[src/rtl/wb_defs.sv]
// Shared Wishbone slave definitions: bus widths, FSM encoding and wait-counter width.
package wb_defs;
    localparam int WB_AW      = 8;
    localparam int WB_DW      = 8;
    localparam int WAIT_CNT_W = 3;
    localparam int REG_IDX_W  = 4;

    typedef enum logic [1:0] {
        ST_IDLE = 2'd0,
        ST_WAIT = 2'd1,
        ST_RESP = 2'd2
    } wb_state_t;
endpackage

[src/rtl/wb_slave_regfile.sv]
// Control register array: single write port, indexed read mux, flat image for power-control logic.
module wb_slave_regfile
    import wb_defs::*;
#(
    parameter int               NUM_REGS = 4,
    parameter logic [WB_DW-1:0] RST_VAL  = 8'h00
) (
    input  logic                      clk,
    input  logic                      rst_n,
    input  logic                      i_wr_en,
    input  logic [REG_IDX_W-1:0]      i_wr_idx,
    input  logic [WB_DW-1:0]          i_wr_dat,
    input  logic [REG_IDX_W-1:0]      i_rd_idx,
    output logic [WB_DW-1:0]          o_rd_dat,
    output logic [WB_DW*NUM_REGS-1:0] o_regs,
    output logic                      o_wr_pulse,
    output logic [REG_IDX_W-1:0]      o_wr_idx
);

    logic [WB_DW-1:0]     r_regs [NUM_REGS];
    logic                 r_wr_pulse;
    logic [REG_IDX_W-1:0] r_wr_idx;

    always_ff @(posedge clk or negedge rst_n) begin
        if (!rst_n) begin
            for (int k = 0; k < NUM_REGS; k++) begin
                r_regs[k] <= RST_VAL;
            end
            r_wr_pulse <= 1'b0;
            r_wr_idx   <= '0;
        end else begin
            r_wr_pulse <= i_wr_en;
            if (i_wr_en) begin
                r_wr_idx <= i_wr_idx;
                for (int k = 0; k < NUM_REGS; k++) begin
                    if (i_wr_idx == REG_IDX_W'(k)) begin
                        r_regs[k] <= i_wr_dat;
                    end
                end
            end
        end
    end

    // Loop compare keeps an out-of-range index from selecting a nonexistent entry.
    always_comb begin
        o_rd_dat = '0;
        for (int k = 0; k < NUM_REGS; k++) begin
            if (i_rd_idx == REG_IDX_W'(k)) begin
                o_rd_dat = r_regs[k];
            end
        end
    end

    for (genvar g = 0; g < NUM_REGS; g++) begin : g_pack
        assign o_regs[WB_DW*g +: WB_DW] = r_regs[g];
    end

    assign o_wr_pulse = r_wr_pulse;
    assign o_wr_idx   = r_wr_idx;

endmodule

[src/rtl/wb_slave_regs.sv]
// Wishbone classic slave: NUM_REGS R/W registers plus a status byte, WAIT_STATES-delayed ack.
// Define WB_SLAVE_ERR_EN to terminate address misses with wb_err_o instead of wb_ack_o.
module wb_slave_regs
    import wb_defs::*;
#(
    parameter logic [WB_AW-1:0] BASE_ADDR   = 8'h40,
    parameter int               NUM_REGS    = 4,
    parameter int               WAIT_STATES = 0,
    parameter logic [WB_DW-1:0] RST_VAL     = 8'h00
) (
    input  logic                      clk,
    input  logic                      rst_n,
    input  logic                      wb_cyc_i,
    input  logic                      wb_stb_i,
    input  logic                      wb_we_i,
    input  logic                      wb_sel_i,
    input  logic [WB_AW-1:0]          wb_adr_i,
    input  logic [WB_DW-1:0]          wb_dat_i,
    output logic [WB_DW-1:0]          wb_dat_o,
    output logic                      wb_ack_o,
    output logic                      wb_err_o,
    input  logic [WB_DW-1:0]          status_i,
    output logic [WB_DW*NUM_REGS-1:0] regs_o,
    output logic                      wr_pulse_o,
    output logic [REG_IDX_W-1:0]      wr_idx_o,
    output wb_state_t                 dbg_state_o
);

`ifdef WB_SLAVE_ERR_EN
    localparam bit ERR_EN = 1'b1;
`else
    localparam bit ERR_EN = 1'b0;
`endif

    localparam logic [WAIT_CNT_W-1:0] WAIT_LAST =
        WAIT_CNT_W'((WAIT_STATES > 0) ? WAIT_STATES - 1 : 0);
    // One extra bit so the window end never wraps past 8'hFF.
    localparam logic [WB_AW:0] REG_END = {1'b0, BASE_ADDR} + (WB_AW + 1)'(NUM_REGS);

    wb_state_t             r_state;
    wb_state_t             w_next;
    logic [WAIT_CNT_W-1:0] r_wait_cnt;
    logic [WB_AW-1:0]      r_adr;
    logic [WB_DW-1:0]      r_dat;
    logic                  r_we;
    logic                  r_sel;
    logic [WB_DW-1:0]      r_rdat;

    logic                  w_req;
    logic [WB_AW-1:0]      w_adr;
    logic [WB_DW-1:0]      w_dat;
    logic                  w_we;
    logic                  w_sel;
    logic                  w_hit_reg;
    logic                  w_hit_stat;
    logic                  w_miss;
    logic                  w_enter_resp;
    logic                  w_wr_en;
    logic [REG_IDX_W-1:0]  w_reg_idx;
    logic [WB_DW-1:0]      w_reg_rdat;
    logic                  w_ack;
    logic                  w_err;

    assign w_req = wb_cyc_i & wb_stb_i;

    // In IDLE the live bus is the request being accepted; afterwards only the latched copy counts.
    assign w_adr = (r_state == ST_IDLE) ? wb_adr_i : r_adr;
    assign w_dat = (r_state == ST_IDLE) ? wb_dat_i : r_dat;
    assign w_we  = (r_state == ST_IDLE) ? wb_we_i  : r_we;
    assign w_sel = (r_state == ST_IDLE) ? wb_sel_i : r_sel;

    assign w_hit_reg    = (w_adr >= BASE_ADDR) && ({1'b0, w_adr} < REG_END);
    assign w_hit_stat   = ({1'b0, w_adr} == REG_END);
    assign w_miss       = !w_hit_reg && !w_hit_stat;
    assign w_reg_idx    = REG_IDX_W'(w_adr - BASE_ADDR);
    assign w_enter_resp = (w_next == ST_RESP);
    assign w_wr_en      = w_enter_resp && w_we && w_sel && w_hit_reg;

    always_ff @(posedge clk or negedge rst_n) begin
        if (!rst_n) begin
            r_state <= ST_IDLE;
        end else begin
            r_state <= w_next;
        end
    end

    always_comb begin
        w_next = r_state;
        case (r_state)
            ST_IDLE: begin
                if (w_req) begin
                    w_next = (WAIT_STATES > 0) ? ST_WAIT : ST_RESP;
                end
            end
            ST_WAIT: begin
                if (!wb_cyc_i) begin
                    w_next = ST_IDLE;
                end else if (r_wait_cnt == WAIT_LAST) begin
                    w_next = ST_RESP;
                end
            end
            ST_RESP: w_next = ST_IDLE;
            default: w_next = ST_IDLE;
        endcase
    end

    always_comb begin
        w_ack = 1'b0;
        w_err = 1'b0;
        if (r_state == ST_RESP) begin
            w_err = ERR_EN && w_miss;
            w_ack = !w_err;
        end
    end

    always_ff @(posedge clk or negedge rst_n) begin
        if (!rst_n) begin
            r_wait_cnt <= '0;
        end else if (r_state == ST_WAIT && w_next == ST_WAIT) begin
            r_wait_cnt <= r_wait_cnt + 1'b1;
        end else begin
            r_wait_cnt <= '0;
        end
    end

    always_ff @(posedge clk or negedge rst_n) begin
        if (!rst_n) begin
            r_adr  <= '0;
            r_dat  <= '0;
            r_we   <= 1'b0;
            r_sel  <= 1'b0;
            r_rdat <= '0;
        end else begin
            if (r_state == ST_IDLE && w_req) begin
                r_adr <= wb_adr_i;
                r_dat <= wb_dat_i;
                r_we  <= wb_we_i;
                r_sel <= wb_sel_i;
            end
            if (w_enter_resp) begin
                if (w_we)            r_rdat <= '0;
                else if (w_hit_reg)  r_rdat <= w_reg_rdat;
                else if (w_hit_stat) r_rdat <= status_i;
                else                 r_rdat <= '0;
            end
        end
    end

    wb_slave_regfile #(
        .NUM_REGS (NUM_REGS),
        .RST_VAL  (RST_VAL)
    ) u_regfile (
        .clk        (clk),
        .rst_n      (rst_n),
        .i_wr_en    (w_wr_en),
        .i_wr_idx   (w_reg_idx),
        .i_wr_dat   (w_dat),
        .i_rd_idx   (w_reg_idx),
        .o_rd_dat   (w_reg_rdat),
        .o_regs     (regs_o),
        .o_wr_pulse (wr_pulse_o),
        .o_wr_idx   (wr_idx_o)
    );

    assign wb_ack_o    = w_ack;
    assign wb_err_o    = w_err;
    assign wb_dat_o    = w_ack ? r_rdat : '0;
    assign dbg_state_o = r_state;

endmodule

[config.mk]
export PLATFORM = asap7
export DESIGN_NAME = wb_slave_regs
export DESIGN_NICKNAME = d
export VERILOG_FILES = /design/src/rtl/wb_defs.sv /design/src/rtl/wb_slave_regfile.sv /design/src/rtl/wb_slave_regs.sv
export SDC_FILE = /design/constraint.sdc
export NUM_CORES = 1
export LEC_CHECK = 0
export BUFFER_PORTS_ARGS = -buffer_cell BUFx4_ASAP7_75t_R
export CAP_MARGIN = 10
export CELL_PAD_IN_SITES_DETAIL_PLACEMENT = 0
export CELL_PAD_IN_SITES_GLOBAL_PLACEMENT = 1
export CORE_ASPECT_RATIO = 0.9
export CORE_MARGIN = 1
export CORE_UTILIZATION = 40
export CORNER = TC
export CTS_CLUSTER_SIZE = 14
export DETAILED_ROUTE_END_ITERATION = 6
export PLACE_DENSITY_LB_ADDON = 0.1
export SLEW_MARGIN = 20
export SYNTH_ARGS = -nofsm -noshare
export SYNTH_HDL_FRONTEND = slang
export SYNTH_SLANG_ARGS = --single-unit
[constraint.sdc]
# times in ps, capacitances in fF
create_clock -name clk -period 860 [get_ports clk]
set_input_delay 172 -clock clk [delete_from_list [all_inputs] [get_ports clk]]
set_output_delay 172 -clock clk [all_outputs]
set_load 1 [all_outputs]
* Word level (Yosys, flattened, before mapping)
Cells that the tools add are included.
** Word-level totals
- Register bits after elaboration :: 68
- Bits of input ports :: 30
- Output and inout bits :: 49
- Logic and storage cells :: 57
** Operators by class
- Add/subtract/negate cells :: 2
- Magnitude comparators :: 2
- Eq/ne operators :: 8
- Muxes and demuxes :: 18
- Bitwise gates (word level) :: 1
- Reduce and logical (&&, ||, !) cells :: 13
** Operators with widths (count)
- 8-bit 2-to-1 mux :: 10
- 4-bit by 2-bit == test with 1-bit output, second input constant :: 2
- 8-bit by 7-bit == test with 1-bit output, second input constant :: 1
- 8-bit by 7-bit >= comparator with 1-bit output, second input constant :: 1
- 8-bit by 7-bit less-than comparator with 1-bit output, second input constant :: 1
- 2-bit AND reduction :: 4
- 1-bit logical AND :: 6
- 2-bit 2-to-1 mux :: 3
- 2-bit by 1-bit == test with 1-bit output, second input constant :: 2
- 2-bit == test, second input constant :: 2
- 4-bit by 1-bit == test with 1-bit output, second input constant :: 1
- 4-bit zero test :: 1
- 2-bit one-hot mux with 2 select lines :: 1
- 4-bit by 1-bit subtractor with 4-bit output, second input constant :: 1
- 3-bit by 1-bit adder with 3-bit output, second input constant :: 1
- 3-bit zero test :: 1
- 1-bit 2-to-1 mux :: 3
- 3-bit 2-to-1 mux :: 1
- 2-bit zero test :: 1
- 1-bit AND :: 1

* Longest topological paths before layout
Gate-level depths: netlist of run 1.
- Depth after elaboration :: 10
- Depth in mapped cells :: 11
- Gate-level depth less buffers :: 6

* Hierarchy
From an unflattened synthesis of run 1, not the netlist that was laid out.
** Second synthesis, totals
- Cell total of the unflattened synthesis :: 371
- Area total of the unflattened synthesis :: 52.648 sq um
** Modules (own cells, without submodules)
- wb_slave_regfile :: instances 1, cells an instance 200, area each 27.892 sq um, sequential area each 14.026 sq um
- wb_slave_regs :: instances 1, cells an instance 171, area each 24.757 sq um, sequential area each 11.751 sq um

* Worst setup path before layout of run 1
No wires, ideal clock.
- Path kind :: input port to flip-flop
- Start point :: input wb_adr_i[3]
- End point :: register u_regfile.r_regs (netlist bit u_regfile.o_regs[3])
- Setup time :: 18.8 ps
- Arrival :: 371.3 ps
- Required time :: 841.2 ps
- Path slack :: 469.9 ps
- Cell stages on the path :: 10
- Path buffers :: 4
- Path through :: INVx1 OA21x2 BUFx6f OA211x2 BUFx6f AND3x1 BUFx6f BUFx12f NAND2x1 OA21x2
** On the way
- Cells in the longest elaborated chain, start to end :: 5
- Elaborated cells on any way between the ends :: 8
- Those cells by class :: add/sub: 1; order compare: 2; mux: 1; reduce/logical: 4
** RTL lines
- from (decl) :: RTL line wb_slave_regs.sv:17 : input logic [WB_AW-1:0] wb_adr_i,
- 8-bit 2-to-1 mux (*) :: RTL line wb_slave_regs.sv:67 : assign w_adr = (r_state == ST_IDLE) ? wb_adr_i : r_adr;
- 8-bit by 7-bit >= comparator with 1-bit output or 8-bit by 7-bit less-than comparator with 1-bit output (tied branches) :: RTL line wb_slave_regs.sv:72 : assign w_hit_reg = (w_adr >= BASE_ADDR) && ({1'b0, w_adr} < REG_END);
- 1-bit logical AND :: RTL line wb_slave_regs.sv:72
- 1-bit logical AND :: RTL line wb_slave_regs.sv:77 : assign w_wr_en = w_enter_resp && w_we && w_sel && w_hit_reg;
- 2-bit AND reduction (no source line) (*)
- to (signal, indexed assignment) :: RTL line wb_slave_regfile.sv:37 : r_regs[k] <= i_wr_dat;
- to (decl) :: RTL line wb_slave_regfile.sv:20 : logic [WB_DW-1:0] r_regs [NUM_REGS];
Mark *: on every way between the ends. The rest lies on a longest branch, timed or not.
A chain may end at the register's enable or synchronous reset.

* Final worst setup path of run 1
- Start point :: register r_state[1], in the netlist dbg_state_o[1]
- End point :: output wb_dat_o[2]
** On the way
- Cells in the longest elaborated chain, start to end :: 3
** RTL lines
- from (decl) :: RTL line wb_slave_regs.sv:40 : wb_state_t r_state;
- from (signal assigned) :: RTL line wb_slave_regs.sv:83 : r_state <= w_next;
- 2-bit == test :: RTL line wb_slave_regs.sv:110 : if (r_state == ST_RESP) begin
- 1-bit 2-to-1 mux :: RTL line wb_slave_regs.sv:110
- 8-bit 2-to-1 mux :: RTL line wb_slave_regs.sv:167 : assign wb_dat_o = w_ack ? r_rdat : '0;
- to (decl) :: RTL line wb_slave_regs.sv:19 : output logic [WB_DW-1:0] wb_dat_o,
Every way passes these cells.

==> flow_summary.json, run 1 <==
{
  "worst-path-buf-inv": 2,
  "vias": 3816,
  "post-route-cell-area_um2": 66.0,
  "cts.sinks": 68,
  "routabilityCongestion": 0.552,
  "htreeDepth": 3,
  "synth_seq_cells": 68,
  "wl_per_cell_um": 1.94,
  "cp.depth": 4,
  "async_reset_ff_frac": 1.00,
  "cts_setup_buffers": 0,
  "grt_pass1_vias": 3350,
  "setup_ws_ps": 392,
  "rsz0062_at_grt": "no",
  "ys_warn_count": 1,
  "cts_buffer_depth": 2,
  "start_util": 0.409,
  "irDropWorstVdd_mv": 0.835,
  "place_area_um2": 64.7,
  "critPathLaunchType": "register",
  "synthFlopType": "DFFASRHQNx1",
  "max_freq_ghz": 2.14,
  "synthCells": 376,
  "diodes": 0,
  "die_h_um": 13.0,
  "status": "finished clean",
  "hold_viol": 0,
  "crit_end": "wb_dat_o[2]",
  "crit_family": "flip-flops",
  "wirelength_um": 1160,
  "slowest_stage": "DFFASRHQNx1",
  "hold_slack_ps": 56.7,
  "cp.arrival_ps": 296,
  "die_w_um": 14.2,
  "max-cap-violations": 0,
  "synthDistinctLibCells": 32,
  "cts_hold_buffers": 0,
  "grt_pass1_wl_um": 1760,
  "cts_root_buf": "BUFx4",
  "detail-route-antenna-nets": 0,
  "pre_cts_slack_ps": 388,
  "fin_crit_sh": 0.544,
  "hpwl_um": 893,
  "coreArea_um2": 132,
  "period_minus_slack_ps": 468,
  "ioPinCount": 79,
  "drv_slew": 0,
  "layout.nets": 541,
  "track_usage": 0.0777,
  "area_growth_pct": 22.4,
  "viasPerCell": 6.42,
  "netlist_area_um2": 54.0,
  "drc": 0,
  "relSlewSlack": 0.416,
  "yosysSeqAreaShare": 0.478,
  "final-setup-viol-count": 0,
  "overflow": 0,
  "nFillCells": 739,
  "num_rows": 40,
  "critPathMaxStageDelay_ps": 114,
  "critPathRequiredTime_ps": 688,
  "mostFrequentLayoutCells": "86 x BUFx4, 68 x DFFASRHQNx1, 68 x TIEHIx1",
  "die-area_um2": 185,
  "worstSetupStartpoint": "dbg_state_o[1]$_DFF_PN0_",
  "ctsResizeCount": 0,
  "cts_buffers": 9,
  "crit_chain": "INVx8 -> NAND2x1 -> NOR2x1 -> BUFx4",
  "clkTransAtPathRegs_ps": 20,
  "cp-end-kind": "output pin",
  "cp_max_fo": 9,
  "first_pass_iters": 3,
  "finalSetupTns_ps": 0,
  "p_leak_nw": 53.1,
  "cts_tree": "built",
  "worst_r2r_endpoint": "u_regfile.o_regs[23]$_DFFE_PN0P_",
  "path_class": "register to output pin",
  "min_path_type": "register to register",
  "grt_max_degree": 69,
  "p_per_area_nw_per_um2": 2440,
  "max_slew.worst_pin.slew_ps": 187,
  "finClkSkew_ps": 3.83,
  "final_common_cell": "BUFx4",
  "timing.rr.start": "dbg_state_o[1]$_DFF_PN0_",
  "rr_worst_depth": 5,
  "r2r_setup_slack_ps": 393,
  "drt-initial-drc-count": 86,
  "drive_gt1_frac": 0.309,
  "portBuffers": 77,
  "syn_avg_cell_area_um2": 0.144,
  "clock_latency_ps": 62
}
[cell families after synthesis]
logic type | share of synthesized area
AO/OA/AOI/OAI | 0.201
XOR/XNOR | 0.00297
buffers and inverters | 0.0921
flip-flops | 0.478
other | 0.00162
AND/OR/NAND/NOR | 0.225
[per-layer routing]
layer	track usage	up-vias	wire (um)
M1	-	1441	-
M2	0.197	2123	510
M3	0.130	204	483
M4	0.0294	48	113
M5	0.0317	0	47
M6	0	0	0
M7	0	-	0
[metrics by stage]
| step | instances | util | total power [W] |
|---|---|---|---|
| after floorplan | 443 | - | 0.0000973 |
| after global placement | 580 | 0.491 | 0.000106 |
| after detailed placement | 580 | 0.491 | 0.000106 |
| after CTS | 594 | 0.501 | 0.000162 |
| after global routing | 594 | 0.501 | 0.000168 |
| final | 594 | 0.501 | 0.000161 |
[power by group]
part           leakage (nW)  internal (W)  total (W)  switching [W]
sequential             10.8     0.0000678  0.0000717     0.00000386
clock                  1.60     0.0000258  0.0000570      0.0000311
combinational          40.7     0.0000138  0.0000323      0.0000184
[cell usage after synthesis (2+ instances only)]
master	count	area [um2]
AND2x2	10	0.875
NAND2x1	40	3.50
NOR2x1	46	4.02
OR3x1	4	0.350
AO222x2	3	0.525
AND3x1	18	1.57
BUFx4f	2	0.233
NAND3x1	2	0.321
AOI21x1	8	0.933
OA211x2	6	0.700
OAI21x1	2	0.233
BUFx2	6	0.437
BUFx3	5	0.437
AO21x1	29	2.54
OA21x2	34	3.47
DFFASRHQNx1	68	25.8
BUFx6f	6	0.875
AO221x2	8	1.28
AO221x1	5	0.729
INVx1	53	2.32
BUFx12f	2	0.525
NAND2x2	2	0.292
AND4x1	6	0.612
OAI22x1	3	0.437
[worst min-delay path by stage]
stage          cells past startpoint                    to  slack [ps]            startpoint
2_1_floorplan                      1  r_adr[5]$_DFFE_PN0P_          55  r_adr[5]$_DFFE_PN0P_
3_3_place_gp                       1  r_adr[5]$_DFFE_PN0P_          56  r_adr[5]$_DFFE_PN0P_
3_5_place_dp                       1  r_adr[5]$_DFFE_PN0P_          58  r_adr[5]$_DFFE_PN0P_
4_1_cts                            1  r_adr[5]$_DFFE_PN0P_          57  r_adr[5]$_DFFE_PN0P_
5_1_grt                            1  r_adr[5]$_DFFE_PN0P_          58  r_adr[5]$_DFFE_PN0P_
6_report                           1  r_adr[5]$_DFFE_PN0P_          57  r_adr[5]$_DFFE_PN0P_
[sequential cells by signal, indices dropped and copies added (netlist names)]
signal	flops
u_regfile.o_regs	32
r_adr	8
r_dat	8
r_rdat	8
u_regfile.o_wr_idx	4
r_wait_cnt	3
dbg_state_o	2
r_sel	1
r_we	1
u_regfile.o_wr_pulse	1
[layout make-up]
class / count / area (um2) / area share
tap: 80 / 2.33 / 0.0353
timing repair buffer: 78 / 7.95 / 0.120
tie: 69 / 3.02 / 0.0457
sequential: 68 / 25.8 / 0.390
inverter: 54 / 2.46 / 0.0373
multi-input combinational: 231 / 23.1 / 0.350
clock inverter: 2 / 0.146 / 0.00221
clock buffer: 12 / 1.24 / 0.0188
(Power assumes the default switching activity.)
==> run 2, diff against run 1 <==
Clock period 860 ps to 460 ps, I/O delays scaled along.
==> run 2 against run 1 <==
  * Die area is the same
  * Worst setup slack lost 340 ps
  * Sequential share of layout area shrank 0.25 points
  * Combinational power grew 89%
  * Clock power grew 110%
  * Clock skew shrank 0.15 ps
  * Non-clock buffer count grew 3
  * Core utilization grew 0.32 points
  * Wire length shrank 2.9%
==> flow_summary.json, run 2 (synthesized netlist as in run 1, its figures left out) <==
{
  "status": "finished clean",
  "drc": 0,
  "worst_r2r_endpoint": "u_regfile.o_regs[4]$_DFFE_PN0P_",
  "place_area_um2": 64.9,
  "htreeDepth": 3,
  "grtUsagem3": 0.126,
  "num_rows": 40,
  "start_util": 0.409,
  "wirelength_um": 1120,
  "ioPinCount": 79,
  "grt_pass1_vias": 3384,
  "critPathLaunchType": "register",
  "clkTransAtPathRegs_ps": 21,
  "cts.sinks": 68,
  "period_minus_slack_ps": 406,
  "use_m2": 0.197,
  "hold_slack_ps": 44.5,
  "wl_m4_um": 109,
  "die_h_um": 13.0,
  "hold_viol": 0,
  "cts_buffers": 9,
  "clock_latency_ps": 62,
  "coreArea_um2": 132,
  "path_class": "register to register",
  "fin_crit_sh": 0.882,
  "use_m4": 0.0257,
  "final-setup-viol-count": 0,
  "irDropWorstVdd_mv": 1.62,
  "track_usage": 0.0761,
  "finalSetupTns_ps": 0,
  "viasPerCell": 6.39,
  "vias": 3814,
  "grt_pass1_wl_um": 1730,
  "drv_slew": 0,
  "final_common_cell": "BUFx4",
  "min_path_type": "input port to async pin",
  "max_slew.worst_pin.slew_ps": 209,
  "post-route-cell-area_um2": 66.5,
  "critPathRequiredTime_ps": 504,
  "detail-route-antenna-nets": 0,
  "largest_reg_flops": 32,
  "rsz0062_at_grt": "no",
  "first_pass_iters": 3,
  "layout.nets": 544,
  "rr_worst_depth": 6,
  "drt-initial-drc-count": 77,
  "wl_m3_um": 466,
  "wl_per_cell_um": 1.88,
  "max-cap-violations": 0,
  "r2r_setup_slack_ps": 54,
  "mostFrequentLayoutCells": "86 x BUFx4, 68 x DFFASRHQNx1, 68 x TIEHIx1",
  "p_per_area_nw_per_um2": 4690,
  "finClkSkew_ps": 3.68,
  "max_freq_ghz": 2.47,
  "cts_tree": "built",
  "overflow": 0,
  "top_usage_layer": "M2",
  "ctsResizeCount": 0,
  "grt_max_degree": 69,
  "hpwl_um": 863,
  "diodes": 0,
  "cp_max_fo": 19,
  "p_leak_nw": 53.8,
  "drive_gt1_frac": 0.313,
  "portBuffers": 77,
  "cp.arrival_ps": 449,
  "nFillCells": 742,
  "relSlewSlack": 0.348,
  "cts_hold_buffers": 0,
  "seq_area_um2": 25.8,
  "cts_buffer_depth": 2,
  "m2_length_um": 501,
  "multi_input_area_um2": 23.1,
  "cts_setup_buffers": 0,
  "cp-end-kind": "register",
  "routabilityCongestion": 0.560,
  "cts_root_buf": "BUFx4",
  "die-area_um2": 185,
  "die_w_um": 14.2,
  "timing.rr.start": "dbg_state_o[0]$_DFF_PN0_",
  "area_growth_pct": 23.2
}
==> run 2: changes by cell type in the layout (fill, tap and decap cells not counted) <==
cell	before	now
BUFx3	1	4
BUFx10	0	2
BUFx8	1	0
INVx3	2	1
==> run 2: power breakdown <==
part	internal (W)	leakage, nW	switching (W)
Clock	0.0000583	1.90	0.0000582
Sequential	0.000127	10.8	0.00000714
Combinational	0.0000263	41.1	0.0000347
Total	0.000211	53.8	0.000100
==> run 2: per-layer routing <==
metal,vias up,share of wire
M5,0,0.040
M2,2125,0.45
M3,196,0.42
M4,46,0.097
M6,0,0
M1,1447,-
M7,-,0
==> run 2: metrics by stage <==
step / instances / power [W] / worst slack (ps) / util
after floorplan: 443 / 0.000182 / 140 / -
after global placement: 583 / 0.000198 / 66.6 / 0.493
final: 597 / 0.000312 / 54.4 / 0.504
after detailed placement: 583 / 0.000198 / 56.0 / 0.493
after CTS: 597 / 0.000314 / 53.7 / 0.504
after global routing: 597 / 0.000324 / 35.7 / 0.504
==> run 2: worst max path at each step <==
stage | from | to | slack (ps) | cells past startpoint
2_1_floorplan | dbg_state_o[1]$_DFF_PN0_ | u_regfile.o_regs[3]$_DFFE_PN0P_ | 140 | 11
3_3_place_gp | dbg_state_o[0]$_DFF_PN0_ | u_regfile.o_regs[4]$_DFFE_PN0P_ | 67 | 6
3_5_place_dp | dbg_state_o[0]$_DFF_PN0_ | u_regfile.o_regs[3]$_DFFE_PN0P_ | 56 | 6
4_1_cts | dbg_state_o[0]$_DFF_PN0_ | u_regfile.o_regs[4]$_DFFE_PN0P_ | 54 | 6
5_1_grt | dbg_state_o[0]$_DFF_PN0_ | u_regfile.o_regs[4]$_DFFE_PN0P_ | 36 | 6
6_report | dbg_state_o[0]$_DFF_PN0_ | u_regfile.o_regs[4]$_DFFE_PN0P_ | 54 | 6
==> run 2: area by class of cell <==
type,instances,area share
clock inverter,1,0.00110
multi-input combinational,231,0.348
inverter,54,0.0371
timing repair buffer,81,0.123
tie,69,0.0454
sequential,68,0.388
clock buffer,13,0.0222
tap,80,0.0351
==> run 2: critical path, stage by stage (launching register included) <==
cell	delay, ps
DFFASRHQNx1	98
NAND2x2	43
BUFx3	45
AND3x1	34
OA211x2	40
AND3x1	82
OA21x2	41
==> run 3, diff against run 2 <==
Settings changed: CELL_PAD_IN_SITES_DETAIL_PLACEMENT 0 to 2, CELL_PAD_IN_SITES_GLOBAL_PLACEMENT 1 to 2, CORE_UTILIZATION 40 to 37.
==> run 3 against run 2 <==
  * Worst setup slack got worse by 13 ps
  * Final cell count grew 0.84%
  * Sequential share of layout area is 0.23 points lower
  * Core utilization decreased by 4.0 points
  * Global-route usage rose by 0.63 points
  * Die area grew 6.9%
  * Combinational power is essentially flat
  * Clock skew about the same
  * Via count is 1.9% higher
  * Non-clock buffer count fell by 1
==> flow_summary.json, run 3 (synthesized netlist as in run 1, its figures left out) <==
{
  "status": "finished clean",
  "placed_cells": 586,
  "p_per_area_nw_per_um2": 4940,
  "largest_reg_flops": 32,
  "p_seq_frac": 0.407,
  "finalSetupTns_ps": 0,
  "drv_slew": 0,
  "p_leak_nw": 54.1,
  "die_w_um": 14.7,
  "drt-initial-drc-count": 97,
  "routabilityCongestion": 0.548,
  "detail-route-antenna-nets": 0,
  "wl_m4_um": 108,
  "portBuffers": 77,
  "wl_m3_um": 554,
  "wirelength_um": 1280,
  "grt_pass1_wl_um": 2030,
  "wl_per_cell_um": 2.13,
  "crit_chain": "NAND2x2 -> BUFx3 -> AND3x1 -> OA211x2 -> AND3x1 -> OA21x2",
  "clkTransAtPathRegs_ps": 23,
  "track_usage": 0.0824,
  "p_clk_frac": 0.408,
  "num_rows": 42,
  "ioPinCount": 79,
  "r2r_setup_slack_ps": 42,
  "period_minus_slack_ps": 418,
  "critPathRequiredTime_ps": 505,
  "stdcell_count": 602,
  "internal_power_w": 0.000224,
  "irDropWorstVdd_mv": 2.18,
  "cts_hold_buffers": 0,
  "clock_latency_ps": 63,
  "top_layer": "M5",
  "hold_viol": 0,
  "fin_crit_sh": 0.909,
  "critPathLaunchType": "register",
  "cts_tree": "built",
  "combPwrFrac": 0.186,
  "mostFrequentLayoutCells": "86 x BUFx4, 68 x DFFASRHQNx1, 68 x TIEHIx1",
  "coreArea_um2": 144,
  "p_switching_w": 0.000106,
  "grt_pass1_vias": 3787,
  "cts_root_buf": "BUFx4",
  "cts_buffers": 9,
  "finClkSkew_ps": 3.70,
  "final_common_cell": "BUFx4",
  "htreeDepth": 3,
  "switching_share": 0.320,
  "path_class": "register to register",
  "pre_cts_slack_ps": 43.7,
  "slowest_stage": "DFFASRHQNx1",
  "nFillCells": 946,
  "cts_buffer_depth": 2,
  "cts.sinks": 68,
  "drc": 0,
  "overflow": 0,
  "first_pass_iters": 4,
  "max_freq_ghz": 2.39,
  "setup_ws_ps": 41.8,
  "diodes": 0,
  "relSlewSlack": 0.441,
  "timing.rr.start": "dbg_state_o[1]$_DFF_PN0_",
  "max-cap-violations": 0,
  "ctsResizeCount": 0,
  "viasPerCell": 6.45,
  "die_h_um": 13.5,
  "cp_max_fo": 19,
  "rsz0062_at_grt": "no",
  "die-area_um2": 198,
  "m2_length_um": 574,
  "cp-end-kind": "register",
  "area_growth_pct": 23.9,
  "worstSetupStartpoint": "dbg_state_o[1]$_DFF_PN0_",
  "worstHoldStart": "wb_dat_i[6]",
  "hpwl_um": 995,
  "cp.arrival_ps": 463,
  "start_util": 0.375,
  "drive_gt1_frac": 0.315,
  "max_slew.worst_pin.slew_ps": 179,
  "cpMostUsedCell": "AND3x1",
  "min_path_type": "input port to register",
  "grt_max_degree": 69,
  "vias": 3885,
  "critPathMaxStageDelay_ps": 109,
  "final-setup-viol-count": 0,
  "layout.nets": 543,
  "cts_setup_buffers": 0
}
[run 3: changes by cell type in the layout (fill, tap and decap cells not counted)]
cell and change:
BUFx8 +2, INVx4 +1, BUFx3 -1, BUFx2 -1
[run 3: final cells by class]
| cell class | instances | area (um2) | share of cell area |
|---|---|---|---|
| Tap cell | 84 | 2.45 | 0.0366 |
| Timing Repair Buffer | 80 | 8.12 | 0.121 |
| Clock inverter | 2 | 0.160 | 0.00240 |
| Inverter | 54 | 2.46 | 0.0369 |
| Tie cell | 69 | 3.02 | 0.0451 |
| Clock buffer | 14 | 1.75 | 0.0262 |
| Multi-Input combinational cell | 231 | 23.1 | 0.346 |
| Sequential cell | 68 | 25.8 | 0.386 |
[run 3: critical path, delay by kind of cell, from the launching register on]
family / cells / cell delay, ps
and+or+nand+nor: 3 / 159
DFF: 1 / 109
AOI/OAI and AO/OA: 2 / 81
buffers and inverters: 1 / 45
[run 3: path summary, 6_finish.rpt]
path / to / cells after the start
worst min-delay path: r_dat[6]$_DFFE_PN0P_ / 2
worst max register to register: u_regfile.o_regs[4]$_DFFE_PN0P_ / 6
worst min register to register: u_regfile.o_regs[10]$_DFFE_PN0P_ / 1
max in group asynchronous: u_regfile.o_regs[15]$_DFFE_PN0P_ / 1
worst max-delay path: u_regfile.o_regs[4]$_DFFE_PN0P_ / 6
min in group asynchronous: r_wait_cnt[1]$_DFF_PN0_ / 1
[run 3: through the flow]
step,power (W),util,hold slack [ps],area (um2)
floorplan,0.000182,-,55.0,56.9
global placement,0.000199,0.451,57.4,65.0
detailed placement,0.000199,0.451,58.7,65.0
CTS,0.000334,0.465,53.5,66.9
global route,0.000344,0.465,51.2,66.9
finish,0.000330,0.465,55.6,66.9
[run 3: power groups by stage]
stage	clock, W	sequential, W	combinational (W)
floorplan	0	0.000136	0.0000458
global placement	0	0.000138	0.0000609
detailed placement	0	0.000138	0.0000616
CTS	0.000138	0.000134	0.0000618
global route	0.000144	0.000135	0.0000655
finish	0.000135	0.000134	0.0000613
[run 3: per-layer routing]
metal / track usage / up-vias
M3: 0.146 / 173
M5: 0.0278 / 0
M1: - / 1447
M6: 0 / 0
M4: 0.0268 / 48
M7: 0 / -
M2: 0.207 / 2217
